===== src/rtl/alu_pkg.sv =====
// Shared ALU result-path constants: word widths, result buffer depth and saturation limits.
// Latency: n/a (constants only).
// Backpressure: n/a.
package alu_pkg;

    localparam int ALU_OUT_W    = 38;
    localparam int RES_W        = 32;
    localparam int RESBUF_DEPTH = 8;

    // Most positive / most negative RES_W-bit two's-complement values.
    localparam logic [RES_W-1:0] SAT_MAX = {1'b0, {(RES_W-1){1'b1}}};
    localparam logic [RES_W-1:0] SAT_MIN = {1'b1, {(RES_W-1){1'b0}}};

endpackage


===== src/rtl/sat_narrow.sv =====
// Signed saturating narrower: clamps an IN_W two's-complement word into OUT_W bits.
// Latency: purely combinational, zero cycles.
// Backpressure: none (no handshake).
// Ports: in_data (IN_W, signed) -> out_data (OUT_W, clamped), sat (1 = value was clamped).
module sat_narrow
    import alu_pkg::*;
#(
    parameter int IN_W  = ALU_OUT_W,
    parameter int OUT_W = RES_W
) (
    input  logic [IN_W-1:0]  in_data,
    output logic [OUT_W-1:0] out_data,
    output logic             sat
);

    // The value fits in OUT_W bits exactly when every bit from the OUT_W sign
    // position upward is a copy of the IN_W sign bit.
    logic [IN_W-OUT_W:0] top_bits;
    logic                fits;

    assign top_bits = in_data[IN_W-1:OUT_W-1];
    assign fits     = (top_bits == '0) || (top_bits == '1);

    always_comb begin
        out_data = in_data[OUT_W-1:0];
        sat      = 1'b0;
        if (!fits) begin
            sat      = 1'b1;
            out_data = in_data[IN_W-1] ? {1'b1, {(OUT_W-1){1'b0}}}
                                       : {1'b0, {(OUT_W-1){1'b1}}};
        end
    end

endmodule


===== src/rtl/alu_result_buffer.sv =====
// Result FIFO behind the ALU: saturates each result to OUT_W bits and queues it with a sat flag.
// Latency: push in cycle N is visible at the head (first-word fall-through) in cycle N+1.
// Backpressure: valid/ready on the output; when full, input is accepted only alongside a pop, otherwise dropped and overflow set (sticky).
// Ports: clk, reset (async active-low), in_valid/in_data, out_valid/out_ready/out_data/out_sat,
//        full, empty, count, overflow, clr_overflow.
module alu_result_buffer
    import alu_pkg::*;
#(
    parameter int DEPTH = RESBUF_DEPTH,
    parameter int IN_W  = ALU_OUT_W,
    parameter int OUT_W = RES_W
) (
    input  logic                     clk,
    input  logic                     reset,
    input  logic                     in_valid,
    input  logic [IN_W-1:0]          in_data,
    output logic                     out_valid,
    input  logic                     out_ready,
    output logic [OUT_W-1:0]         out_data,
    output logic                     out_sat,
    output logic                     full,
    output logic                     empty,
    output logic [$clog2(DEPTH):0]   count,
    output logic                     overflow,
    input  logic                     clr_overflow
);

    localparam int AW = $clog2(DEPTH);
    localparam logic [AW:0] FULL_CNT = (AW+1)'(DEPTH);

    // Each entry is {sat, data}.
    logic [OUT_W:0]   mem [DEPTH];
    logic [AW-1:0]    wr_ptr;
    logic [AW-1:0]    rd_ptr;
    logic [AW:0]      cnt;
    logic             ovf;

    logic [OUT_W-1:0] nar_data;
    logic             nar_sat;
    logic             push;
    logic             pop;
    logic             drop;

    sat_narrow #(
        .IN_W  (IN_W),
        .OUT_W (OUT_W)
    ) u_sat_narrow (
        .in_data  (in_data),
        .out_data (nar_data),
        .sat      (nar_sat)
    );

    assign empty     = (cnt == '0);
    assign full      = (cnt == FULL_CNT);
    assign out_valid = !empty;
    assign count     = cnt;
    assign overflow  = ovf;

    // A pop frees the slot in the same cycle, so a full buffer still takes a push then.
    assign pop  = out_valid && out_ready;
    assign push = in_valid && (!full || pop);
    assign drop = in_valid && full && !pop;

    assign out_data = mem[rd_ptr][OUT_W-1:0];
    assign out_sat  = mem[rd_ptr][OUT_W];

    // Storage needs no reset; stale entries are never visible while count is 0.
    always_ff @(posedge clk) begin
        if (push) begin
            mem[wr_ptr] <= {nar_sat, nar_data};
        end
    end

    always_ff @(posedge clk or negedge reset) begin
        if (!reset) begin
            wr_ptr <= '0;
            rd_ptr <= '0;
            cnt    <= '0;
            ovf    <= 1'b0;
        end else begin
            if (push) begin
                wr_ptr <= wr_ptr + 1'b1;
            end
            if (pop) begin
                rd_ptr <= rd_ptr + 1'b1;
            end
            case ({push, pop})
                2'b10:   cnt <= cnt + 1'b1;
                2'b01:   cnt <= cnt - 1'b1;
                default: cnt <= cnt;
            endcase
            // A drop in the same cycle as a clear leaves the flag set.
            if (drop) begin
                ovf <= 1'b1;
            end else if (clr_overflow) begin
                ovf <= 1'b0;
            end
        end
    end

endmodule


===== config.mk =====
export PLATFORM = asap7
export DESIGN_NAME = alu_result_buffer
export DESIGN_NICKNAME = d
export VERILOG_FILES = /design/src/rtl/alu_pkg.sv /design/src/rtl/sat_narrow.sv /design/src/rtl/alu_result_buffer.sv
export SDC_FILE = /design/constraint.sdc
export NUM_CORES = 1
export LEC_CHECK = 0
export BUFFER_PORTS_ARGS = -buffer_cell BUFx4_ASAP7_75t_R
export CAP_MARGIN = 20
export CORE_MARGIN = 2
export CORE_UTILIZATION = 40
export CORNER = BC
export DETAILED_ROUTE_END_ITERATION = 7
export PLACE_DENSITY = 0.6
export SLEW_MARGIN = 20
export SYNTH_ARGS = -nofsm -noshare
export SYNTH_HDL_FRONTEND = slang
export SYNTH_SLANG_ARGS = --single-unit

===== constraint.sdc =====
# times in ps, capacitances in fF
create_clock -name clk -period 250 [get_ports clk]
set_clock_uncertainty 15 [all_clocks]
set_input_delay 37.5 -clock clk [delete_from_list [all_inputs] [get_ports clk]]
set_output_delay 37.5 -clock clk [all_outputs]
set_load 5 [all_outputs]

==> flow_metrics.env, run 1 <==
export IMPL_global_route_usage_m3_pct=16.1
export IMPL_tritoncts="done"
export IMPL_multi_input_area_sq_um=86.3
export IMPL_hpwl_um=2870
export IMPL_critPathCapture="out_data[1]"
export IMPL_io_pins=84
export IMPL_area_sequential_sq_um=81.2
export IMPL_maxSlewViolCount=0
export IMPL_timing_final_crit_period_ps=314
export IMPL_routed_via_count=12736
export IMPL_cap_viol_max_count=0
export IMPL_hp_class="in2reg"
export IMPL_p_total_mw=9.74
export IMPL_cts_inserted_buffers=16
export IMPL_die_w_um=25.7
export IMPL_m4_usage_pct=1.67
export IMPL_number_of_optimization_iterations_in_the_first_detailed_route_pass=4
export IMPL_layout_cells_most_common="DFFHQNx1_ASAP7_75t_R"
export IMPL_post_synthesis_instance_total=1350
export IMPL_design_area_sq_um=207
export IMPL_floorplan_die_area_sq_um=663
export IMPL_worst_path_max_delay_cell="DFFASRHQNx1_ASAP7_75t_R"
export IMPL_r2r_worst_path_cells=7
export IMPL_final_cell_mix="DFFHQNx1_ASAP7_75t_R, AOI22x1_ASAP7_75t_R, INVx1_ASAP7_75t_R, AO21x1_ASAP7_75t_R, OA211x2_ASAP7_75t_R"
export IMPL_maximum_number_of_pins_on_one_net_before_global_route_repair=56
export IMPL_overflow=0
export IMPL_ys_warn_count=1
export IMPL_setup_viol=33
export IMPL_fin_nets=1465
export IMPL_gr_usage_m2_pct=18.3
export IMPL_critical_path_max_fanout=19
export IMPL_syn_area_per_cell_sq_um=0.140
export IMPL_syn_to_final_growth_pct=9.71
export IMPL_clk_path_buf_depth=3
export IMPL_synth_seq_area_share_pct=42.9
export IMPL_die_height_um=25.7
export IMPL_grt_setup_unrepaired="yes"
export IMPL_worst_setup_hold_path_clk_slew_ps=18
export IMPL_routed_wl_um=4410
export IMPL_drive_above_1_share_pct=27.0
export IMPL_antenna_fix_cells=0
export IMPL_dpl_cell_area_sq_um=198
export IMPL_ys_ff_latch=275
export IMPL_path_cells="BUFx6f, BUFx6f, NAND2x1, OA211x2, OR3x1, OA21x2, BUFx4"
export IMPL_cp_class="reg2out"
export IMPL_tightest_slew_ps=99.0
export IMPL_antenna_violating_nets_post_route=0
export IMPL_min_delay_path_depth=4
export IMPL_cellLeakagePower_nw=125
export IMPL_placer_congestion=0.544
export IMPL_drt_vias_per_instance=8.02
export IMPL_max_stage_delay_ps=51
export IMPL_start_util_pct=40.9
export IMPL_p_per_area_mw_per_mm2=46900
export IMPL_globalRouteTotalUtil_pct=7.72
export IMPL_filler_cell_count=2254
export IMPL_post_synth_num_cell_types=34
export IMPL_final_period_utilization_pct=126
export IMPL_required_time_at_the_endpoint_of_the_critical_path_ps=198
export IMPL_grt_most_used_layer="M2"
export IMPL_finalWorstSetupSlack_ps=-64.2
export IMPL_io_buffers=83
export IMPL_path_common_cell="BUFx6f_ASAP7_75t_R"
export IMPL_wl_per_cell_um=2.77
export IMPL_ir_drop_uv=13700
export IMPL_failed_checks="setup timing"
export IMPL_startpoint="rd_ptr[0]"
export IMPL_r2r_start="count[2]"
export IMPL_worst_skew_pair_late_latency_ps=66
export IMPL_grt_pass1_wl_um=6620
export IMPL_ys_flop_type="DFFHQNx1_ASAP7_75t_R"
export IMPL_post_route_drc_count=0
export IMPL_core_area_sq_um=462
export IMPL_ff_to_ff_end="mem[5][25]"
export IMPL_outcome="finished, violations left"
export IMPL_worst_setup_slack_for_register_to_register_paths_ps=7
export IMPL_num_rows=79
export IMPL_worst_endpoint_arrival_ps=262
export IMPL_hold_violations=0
export IMPL_share_of_synthesized_registers_carrying_an_async_set_or_reset_pct=4.00
export IMPL_worst_setup_path_end_kind="output port"
export IMPL_worst_setup_path_start_kind="flip-flop"
export IMPL_cts_root_buffer_cell="BUFx8_ASAP7_75t_R"
export IMPL_htree_levels=1
export IMPL_drt_iter0_drc=301
export IMPL_first_global_vias=11450
export IMPL_clock_sink_count=275
export IMPL_worst_slew_slack_as_a_fraction_of_its_limit_pct=69.1
export IMPL_netlist_area_sq_um=189
export IMPL_maxClockFrequency_mhz=3180
==> cells in the mapped netlist, types with 11 or more instances <==
| cell | n | area share, % |
|---|---|---|
| AO21x1_ASAP7_75t_R | 111 | 5.1 |
| NAND2x1_ASAP7_75t_R | 102 | 4.7 |
| NOR2x1_ASAP7_75t_R | 36 | 1.7 |
| AND3x1_ASAP7_75t_R | 17 | 0.79 |
| DFFHQNx1_ASAP7_75t_R | 264 | 41 |
| BUFx3_ASAP7_75t_R | 48 | 2.2 |
| OAI21x1_ASAP7_75t_R | 11 | 0.68 |
| BUFx2_ASAP7_75t_R | 72 | 2.8 |
| OA21x2_ASAP7_75t_R | 35 | 1.9 |
| BUFx6f_ASAP7_75t_R | 14 | 1.1 |
| INVx1_ASAP7_75t_R | 179 | 4.1 |
| OR3x1_ASAP7_75t_R | 40 | 1.9 |
| DFFASRHQNx1_ASAP7_75t_R | 11 | 2.2 |
| OA211x2_ASAP7_75t_R | 104 | 6.4 |
| AOI22x1_ASAP7_75t_R | 248 | 19 |
==> logic make-up after synthesis <==
| group | count (synthesis) | share of synthesized area, % |
|---|---|---|
| simple gates | 228 | 11.2 |
| compound gates | 518 | 33.9 |
| buf+inv | 323 | 11.5 |
| fa+ha+maj | 1 | 0.108 |
| flops | 275 | 42.9 |
| xor+xnor | 4 | 0.339 |
| other cells | 1 | 0.0231 |
==> layout make-up <==
cell class                      count  share of cell area [%]
Timing Repair Buffer              187                    9.75
Multi-Input combinational cell    751                    41.6
Clock buffer                       25                    3.05
Tap cell                          158                    2.22
Inverter                          179                    3.79
Sequential cell                   275                    39.1
Clock inverter                      3                   0.246
Tie cell                           11                   0.232
==> how the worst min path moves through the flow <==
stage	from	to
after CTS	in_data[29]	mem[3][29]
final	in_data[20]	mem[1][20]
after detailed placement	mem[7][24]	mem[7][24]
after global placement	mem[7][29]	mem[7][29]
after global routing	in_data[37]	mem[1][31]
after floorplan	reset	count[0]
==> worst max-delay path, delay by kind of cell (launching register included) <==
kind	cells	cell delay, ps
flops	1	51
compound gates	2	39
buf+inv	3	68
simple gates	2	28
==> per-stage QoR <==
stage	setup slack [ps]	setup TNS [ps]	cells	util, %	hold slack, ps
CTS	-60.0	-1852	1588	44.9	2.96
global placement	8.98	0	1539	42.9	19.9
floorplan	3.61	0	1360	-	5.60
global route	-71.7	-2159	1589	44.9	2.81
finish	-64.2	-1939	1589	44.9	5.05
detailed placement	9.65	0	1539	42.9	20.2
==> power breakdown <==
part	internal [mW]	switching (mW)
Sequential	3.08	0.623
Clock	0.707	0.607
Combinational	2.43	2.29
==> routing by layer <==
layer	part of all wire [%]	wire, um
M4	7.9	348
M3	49	2170
M2	41	1790
M6	0	0
M5	2.2	97
M7	0	0
==> sequential cells by signal, indices dropped and copies added, names as in the netlist <==
register  count
count         4
rd_ptr        3
mem         264
overflow      1
wr_ptr        3
==> what timing repair did <==
item,4_1_cts,5_1_grt
cloned,2,0
resized for setup,10,6
hold endpoints to repair,19,0
hold buffers,12,0
setup buffers,7,1
setup endpoints to repair,36,35
Note: power is estimated with default switching activity, not from simulation.
==> inputs of run 2 (changes only) <==
- PLACE_DENSITY: 0.6 -> 0.58
- clock period: 250 -> 373 ps (I/O delays scaled with it)
==> flow_metrics.env, run 2 (same netlist as run 1, synthesis figures left out) <==
export IMPL_routed_via_count=12506
export IMPL_filler_cell_count=2289
export IMPL_outcome="finished, final reports clean"
export IMPL_start_util_pct=40.9
export IMPL_maxSlewViolCount=0
export IMPL_die_w_um=25.7
export IMPL_grt_most_used_layer="M2"
export IMPL_drt_iter0_drc=295
export IMPL_pwr_share_comb_pct=46.5
export IMPL_cap_viol_max_count=0
export IMPL_globalRouteTotalUtil_pct=7.74
export IMPL_htree_levels=1
export IMPL_drive_above_1_share_pct=23.3
export IMPL_ir_drop_uv=10100
export IMPL_tns_ps=0
export IMPL_cp_buffers_inverters=2
export IMPL_hold_violations=0
export IMPL_worst_setup_path_start_kind="flip-flop"
export IMPL_layout_cells_most_common="DFFHQNx1_ASAP7_75t_R"
export IMPL_grt_setup_unrepaired="no"
export IMPL_number_of_optimization_iterations_in_the_first_detailed_route_pass=4
export IMPL_worst_path_max_delay_cell="DFFASRHQNx1_ASAP7_75t_R"
export IMPL_worst_slew_slack_as_a_fraction_of_its_limit_pct=58.7
export IMPL_hpwl_um=2730
export IMPL_final_period_utilization_pct=97.4
export IMPL_tritoncts="done"
export IMPL_internal_power_mw=4.06
export IMPL_critPathTopFamily="compound AO/OA/AOI/OAI gates"
export IMPL_routed_wl_um=4420
export IMPL_wl_per_cell_um=2.90
export IMPL_io_buffers=83
export IMPL_cp_class="reg2out"
export IMPL_post_route_drc_count=0
export IMPL_grt_pass1_wl_um=6580
export IMPL_p_per_area_mw_per_mm2=31800
export IMPL_path_cells="BUFx24, OA211x2, OR3x1, OA21x2, BUFx4"
export IMPL_place_inst=1494
export IMPL_swShare_pct=36.2
export IMPL_switchingPower_mw=2.30
export IMPL_max_stage_delay_ps=51
export IMPL_first_global_vias=11040
export IMPL_setup_viol=0
export IMPL_cts_inserted_buffers=16
export IMPL_top_register="mem"
export IMPL_required_time_at_the_endpoint_of_the_critical_path_ps=302
export IMPL_clock_sink_count=275
export IMPL_gr_usage_m2_pct=19.0
export IMPL_timing_final_crit_period_ps=363
export IMPL_cts_root_buffer_cell="BUFx8_ASAP7_75t_R"
export IMPL_worst_endpoint_arrival_ps=292
export IMPL_placer_congestion=0.541
export IMPL_maxClockFrequency_mhz=2750
export IMPL_syn_to_final_growth_pct=5.90
export IMPL_worst_skew_pair_late_latency_ps=65
export IMPL_final_cells=1526
export IMPL_antenna_violating_nets_post_route=0
export IMPL_power_frac_seq_pct=39.2
export IMPL_hp_class="in2reg"
export IMPL_worst_setup_hold_path_clk_slew_ps=15
export IMPL_critical_path_max_fanout=122
export IMPL_clk_path_buf_depth=3
export IMPL_overflow=0
export IMPL_die_height_um=25.7
export IMPL_drt_vias_per_instance=8.20
export IMPL_final_cell_mix="DFFHQNx1_ASAP7_75t_R, AOI22x1_ASAP7_75t_R, INVx1_ASAP7_75t_R, AO21x1_ASAP7_75t_R, OA211x2_ASAP7_75t_R"
export IMPL_worst_setup_path_end_kind="output port"
export IMPL_tightest_slew_ps=132
export IMPL_antenna_fix_cells=0
export IMPL_maximum_number_of_pins_on_one_net_before_global_route_repair=123
export IMPL_io_pins=84
export IMPL_share_clk_of_total_power_pct=14.3
export IMPL_m4_usage_pct=1.43
export IMPL_floorplan_die_area_sq_um=663
export IMPL_num_rows=79
export IMPL_fin_nets=1402
export IMPL_global_route_usage_m3_pct=15.7
export IMPL_core_area_sq_um=462
export IMPL_largest_register_ffs=264
export IMPL_cellLeakagePower_nw=118
-- run 2: changes by cell type in the layout (fill, tap and decap cells not counted), moves of 3 or more --
cell and delta:
BUFx2_ASAP7_75t_R -10, BUFx3_ASAP7_75t_R -24, BUFx6f_ASAP7_75t_R -28, INVx3_ASAP7_75t_R +3
BUFx4f_ASAP7_75t_R -3
-- run 2: through the flow --
stage	worst slack (ps)	hold WS (ps)	instance area, sq um	util (%)	total power, mW
6_report	9.56	3.57	200	43.4	6.37
5_1_grt	1.46	0.0260	200	43.4	6.58
4_1_cts	1.58	0.842	200	43.3	6.39
3_5_place_dp	71.7	20.2	193	41.8	5.51
3_3_place_gp	77.2	19.9	193	41.8	5.49
2_1_floorplan	103	19.2	190	-	5.01
-- run 2: cell type report --
| type | instances | area (sq um) | share of cell area, % |
|---|---|---|---|
| clock inverters | 4 | 0.292 | 0.146 |
| inverters | 179 | 7.83 | 3.91 |
| repair buffers | 124 | 13.1 | 6.55 |
| flip-flops and latches | 275 | 81.2 | 40.5 |
| tie cells | 11 | 0.481 | 0.240 |
| clock buffers | 24 | 6.66 | 3.33 |
| multi-input cells | 751 | 86.1 | 43.0 |
| well taps | 158 | 4.61 | 2.30 |
-- run 2: final timing paths --
check                            start            to  slack [ps]  cells after the start
max                          rd_ptr[0]  out_data[26]          10                      5
min                        in_data[37]    mem[0][31]           4                      2
max reg2reg                   count[0]    mem[2][30]          85                      5
min reg2reg                 mem[3][14]    mem[3][14]          20                      1
max in group asynchronous        reset     rd_ptr[1]         322                      3
min in group asynchronous        reset      count[2]           6                      3
-- run 2: worst register-to-register path, delay by kind of cell (launching register included) --
kind                   cells  stage delay (ps)
flip-flops                 1               67
AND/OR/NAND/NOR            2               90
AO/OA/AOI/OAI              2               75
buffers and inverters      1               36
-- run 2: per-layer routing --
metal | wire [um] | share of wire [%] | up-vias
M1 | - | - | 4692
M2 | 1830 | 41 | 7132
M3 | 2160 | 49 | 593
M4 | 333 | 7.5 | 89
M5 | 100 | 2.3 | 0
M6 | 0 | 0 | 0
M7 | 0 | 0 | -
-- run 2: power groups by stage --
stage,logic (mW),clock network [mW],registers (mW)
final,2.96,0.911,2.49
after global routing,3.11,0.947,2.53
after floorplan,2.51,0,2.49
after global placement,2.96,0,2.54
after detailed placement,2.97,0,2.55
after CTS,2.97,0.920,2.50
-- run 2: repair_timing --
| item | CTS | global route |
|---|---|---|
| hold endpoints to repair | 12 | 0 |
| hold buffers | 3 | 0 |
| setup endpoints to repair | 0 | 17 |
| resized for setup | 0 | 2 |
| setup buffers | 0 | 1 |
==> inputs of run 3 (changes only) <==
- CTS_BUF_LIST: default -> BUFx4_ASAP7_75t_R BUFx8_ASAP7_75t_R
- SYNTH_HIERARCHICAL: default -> 1
- SYNTH_MINIMUM_KEEP_SIZE: default -> 0
==> flow_metrics.env, run 3 <==
export IMPL_outcome="finished, final reports clean"
export IMPL_fin_nets=1648
export IMPL_grt_pass1_wl_um=7230
export IMPL_synth_seq_area_share_pct=40.0
export IMPL_internal_power_mw=4.52
export IMPL_htree_levels=2
export IMPL_path_cells="INVx1, BUFx4, OA211x2, AO21x1, OA21x2, BUFx4"
export IMPL_startpoint="rd_ptr[0]"
export IMPL_worst_skew_pair_late_latency_ps=62
export IMPL_tightest_slew_ps=143
export IMPL_r2r_worst_path_cells=5
export IMPL_worst_setup_path_end_kind="output port"
export IMPL_path_common_cell="BUFx4_ASAP7_75t_R"
export IMPL_swShare_pct=36.6
export IMPL_ff_to_ff_end="mem[4][21]"
export IMPL_drt_vias_per_instance=7.98
export IMPL_tns_ps=0
export IMPL_postCtsSetupRepairBufs=0
export IMPL_cts_root_buffer_cell="BUFx8_ASAP7_75t_R"
export IMPL_cellLeakagePower_nw=126
export IMPL_antenna_fix_cells=0
export IMPL_worst_endpoint_arrival_ps=299
export IMPL_maxClockFrequency_mhz=2700
export IMPL_worst_setup_slack_for_register_to_register_paths_ps=86
export IMPL_pwr_share_comb_pct=51.0
export IMPL_yosys_top_cells_area="DFFHQNx1_ASAP7_75t_R, AO21x1_ASAP7_75t_R, AO21x2_ASAP7_75t_R"
export IMPL_share_of_synthesized_registers_carrying_an_async_set_or_reset_pct=4.00
export IMPL_finalCoreUtilization_pct=43.2
export IMPL_wl_m2_um=2000
export IMPL_critPathCapture="out_data[13]"
export IMPL_route_m3_wl_um=2310
export IMPL_first_global_vias=12704
export IMPL_stages_on_worst_setup_path=6
export IMPL_syn_area_per_cell_sq_um=0.127
export IMPL_hpwl_um=2810
export IMPL_grt_setup_unrepaired="no"
export IMPL_maximum_number_of_pins_on_one_net_before_global_route_repair=68
export IMPL_cap_viol_max_count=0
export IMPL_die_height_um=26.5
export IMPL_ir_drop_uv=7460
export IMPL_r2r_start="wr_ptr[2]"
export IMPL_worst_setup_hold_path_clk_slew_ps=12
export IMPL_setup_viol=0
export IMPL_clk_path_buf_depth=3
export IMPL_cp_class="reg2out"
export IMPL_required_time_at_the_endpoint_of_the_critical_path_ps=302
export IMPL_tritoncts="done"
export IMPL_overflow=0
export IMPL_yosys_area_top_type="DFFHQNx1_ASAP7_75t_R"
export IMPL_start_util_pct=40.8
export IMPL_share_clk_of_total_power_pct=14.9
export IMPL_critPathTopFamily="compound AO/OA/AOI/OAI gates"
export IMPL_final_cell_mix="DFFHQNx1_ASAP7_75t_R, AO21x1_ASAP7_75t_R, AO21x2_ASAP7_75t_R, INVx1_ASAP7_75t_R, OA211x2_ASAP7_75t_R"
export IMPL_drt_iter0_drc=322
export IMPL_routed_via_count=14303
export IMPL_hold_violations=0
export IMPL_p_total_mw=7.13
export IMPL_io_pins=84
export IMPL_final_period_utilization_pct=99.1
export IMPL_yosysTopAreaCellShare_pct=38.0
export IMPL_post_synthesis_instance_total=1591
export IMPL_clock_sink_count=275
export IMPL_hp_class="in2async"
export IMPL_antenna_violating_nets_post_route=0
export IMPL_drive_above_1_share_pct=32.5
export IMPL_number_of_optimization_iterations_in_the_first_detailed_route_pass=4
export IMPL_critical_path_max_fanout=66
export IMPL_worst_path_max_delay_cell="OA211x2_ASAP7_75t_R"
export IMPL_placer_congestion=0.546
export IMPL_globalRouteTotalUtil_pct=8.01
export IMPL_switchingPower_mw=2.61
export IMPL_worst_slew_slack_as_a_fraction_of_its_limit_pct=55.4
export IMPL_ys_flop_type="DFFHQNx1_ASAP7_75t_R"
export IMPL_power_frac_seq_pct=34.1
export IMPL_num_rows=82
export IMPL_routed_wl_um=4840
export IMPL_top_register="mem"
export IMPL_ys_ff_latch=275
export IMPL_worst_setup_path_start_kind="flip-flop"
export IMPL_die_w_um=26.5
export IMPL_post_synth_num_cell_types=39
export IMPL_core_area_sq_um=497
export IMPL_largest_register_ffs=264
export IMPL_yosys_cell_count_top_type="DFFHQNx1_ASAP7_75t_R"
export IMPL_cts_inserted_buffers=34
export IMPL_cp_buffers_inverters=3
export IMPL_timing_final_crit_period_ps=370
export IMPL_netlist_area_sq_um=203
export IMPL_wl_m4_um=403
export IMPL_wl_per_cell_um=2.70
export IMPL_p_per_area_mw_per_mm2=33200
export IMPL_floorplan_die_area_sq_um=703
export IMPL_layout_cells_most_common="DFFHQNx1_ASAP7_75t_R"
export IMPL_maxSlewViolCount=0
export IMPL_ys_warn_count=33
export IMPL_max_stage_delay_ps=55
export IMPL_syn_to_final_growth_pct=5.93
export IMPL_yosys_top_cells_count="DFFHQNx1_ASAP7_75t_R, AO21x1_ASAP7_75t_R, AO21x2_ASAP7_75t_R, INVx1_ASAP7_75t_R, OA211x2_ASAP7_75t_R"
export IMPL_post_route_drc_count=0
export IMPL_io_buffers=83
[run 3: area by class of cell]
type                            count  area (sq um)
Fill cell                        2526           283
Multi-Input combinational cell   1019           100
Sequential cell                   275          81.2
Timing Repair Buffer              115          11.9
Clock buffer                       58          9.49
Inverter                          148          6.50
Tap cell                          164          4.78
Tie cell                           11         0.481
Clock inverter                      2         0.102
[run 3: cell families (layout without fill, tap and decap cells)]
logic type	Yosys count	count (layout)	synth area share [%]
AO/OA/AOI/OAI	638	638	32.4
XOR/XNOR	6	6	0.482
adder cells (fa/ha/maj)	1	1	0.101
buffers and inverters	296	323	10.5
flip-flops	275	275	40.0
other	1	11	0.0216
AND/OR/NAND/NOR	374	374	16.5
[run 3: what timing repair did]
| item | 4_1_cts | 5_1_grt |
|---|---|---|
| resized for setup | 0 | 1 |
| endpoints found under the setup margin | 0 | 13 |
| hold buffers | 3 | 0 |
| hold endpoints to repair | 12 | 0 |
[run 3: through the flow]
stage	instance area (sq um)	instances	hold WS (ps)	setup slack (ps)
after floorplan	203	1601	24.0	113
after global routing	215	1792	4.89	0.467
after CTS	215	1792	3.51	7.39
final	215	1792	6.51	3.18
after global placement	205	1729	29.2	77.8
after detailed placement	205	1729	29.2	76.5
[run 3: tightest hold or removal path: cells and delay by family]
family | cells | cell delay (ps)
buffers and inverters | 3 | 50
[run 3: layer usage]
| layer | vias to the layer above | GRT usage, % | share of wire, % |
|---|---|---|---|
| M3 | 657 | 16.1 | 48 |
| M5 | 2 | 1.51 | 2.5 |
| M6 | 0 | 0 | 0.062 |
| M7 | - | 0 | 0 |
| M4 | 92 | 2.14 | 8.3 |
| M2 | 8095 | 19.1 | 41 |
| M1 | 5457 | - | - |
[run 3: power by group through the flow]
stage          sequential (mW)  clock, mW  combinational (mW)
2_1_floorplan             2.43          0                3.21
3_5_place_dp              2.47          0                3.64
5_1_grt                   2.46       1.11                3.80
4_1_cts                   2.44       1.07                3.65
3_3_place_gp              2.47          0                3.63
6_report                  2.44       1.06                3.64
[run 3: worst min path at each step]
stage	cells after the start	start	slack, ps	endpoint
floorplan	0	reset	24	count[0]
global placement	2	mem[2][1]	29	mem[2][1]
detailed placement	2	mem[2][6]	29	mem[2][6]
CTS	2	in_data[37]	4	mem[0][31]
global route	2	in_data[37]	5	mem[0][31]
finish	3	reset	7	count[2]
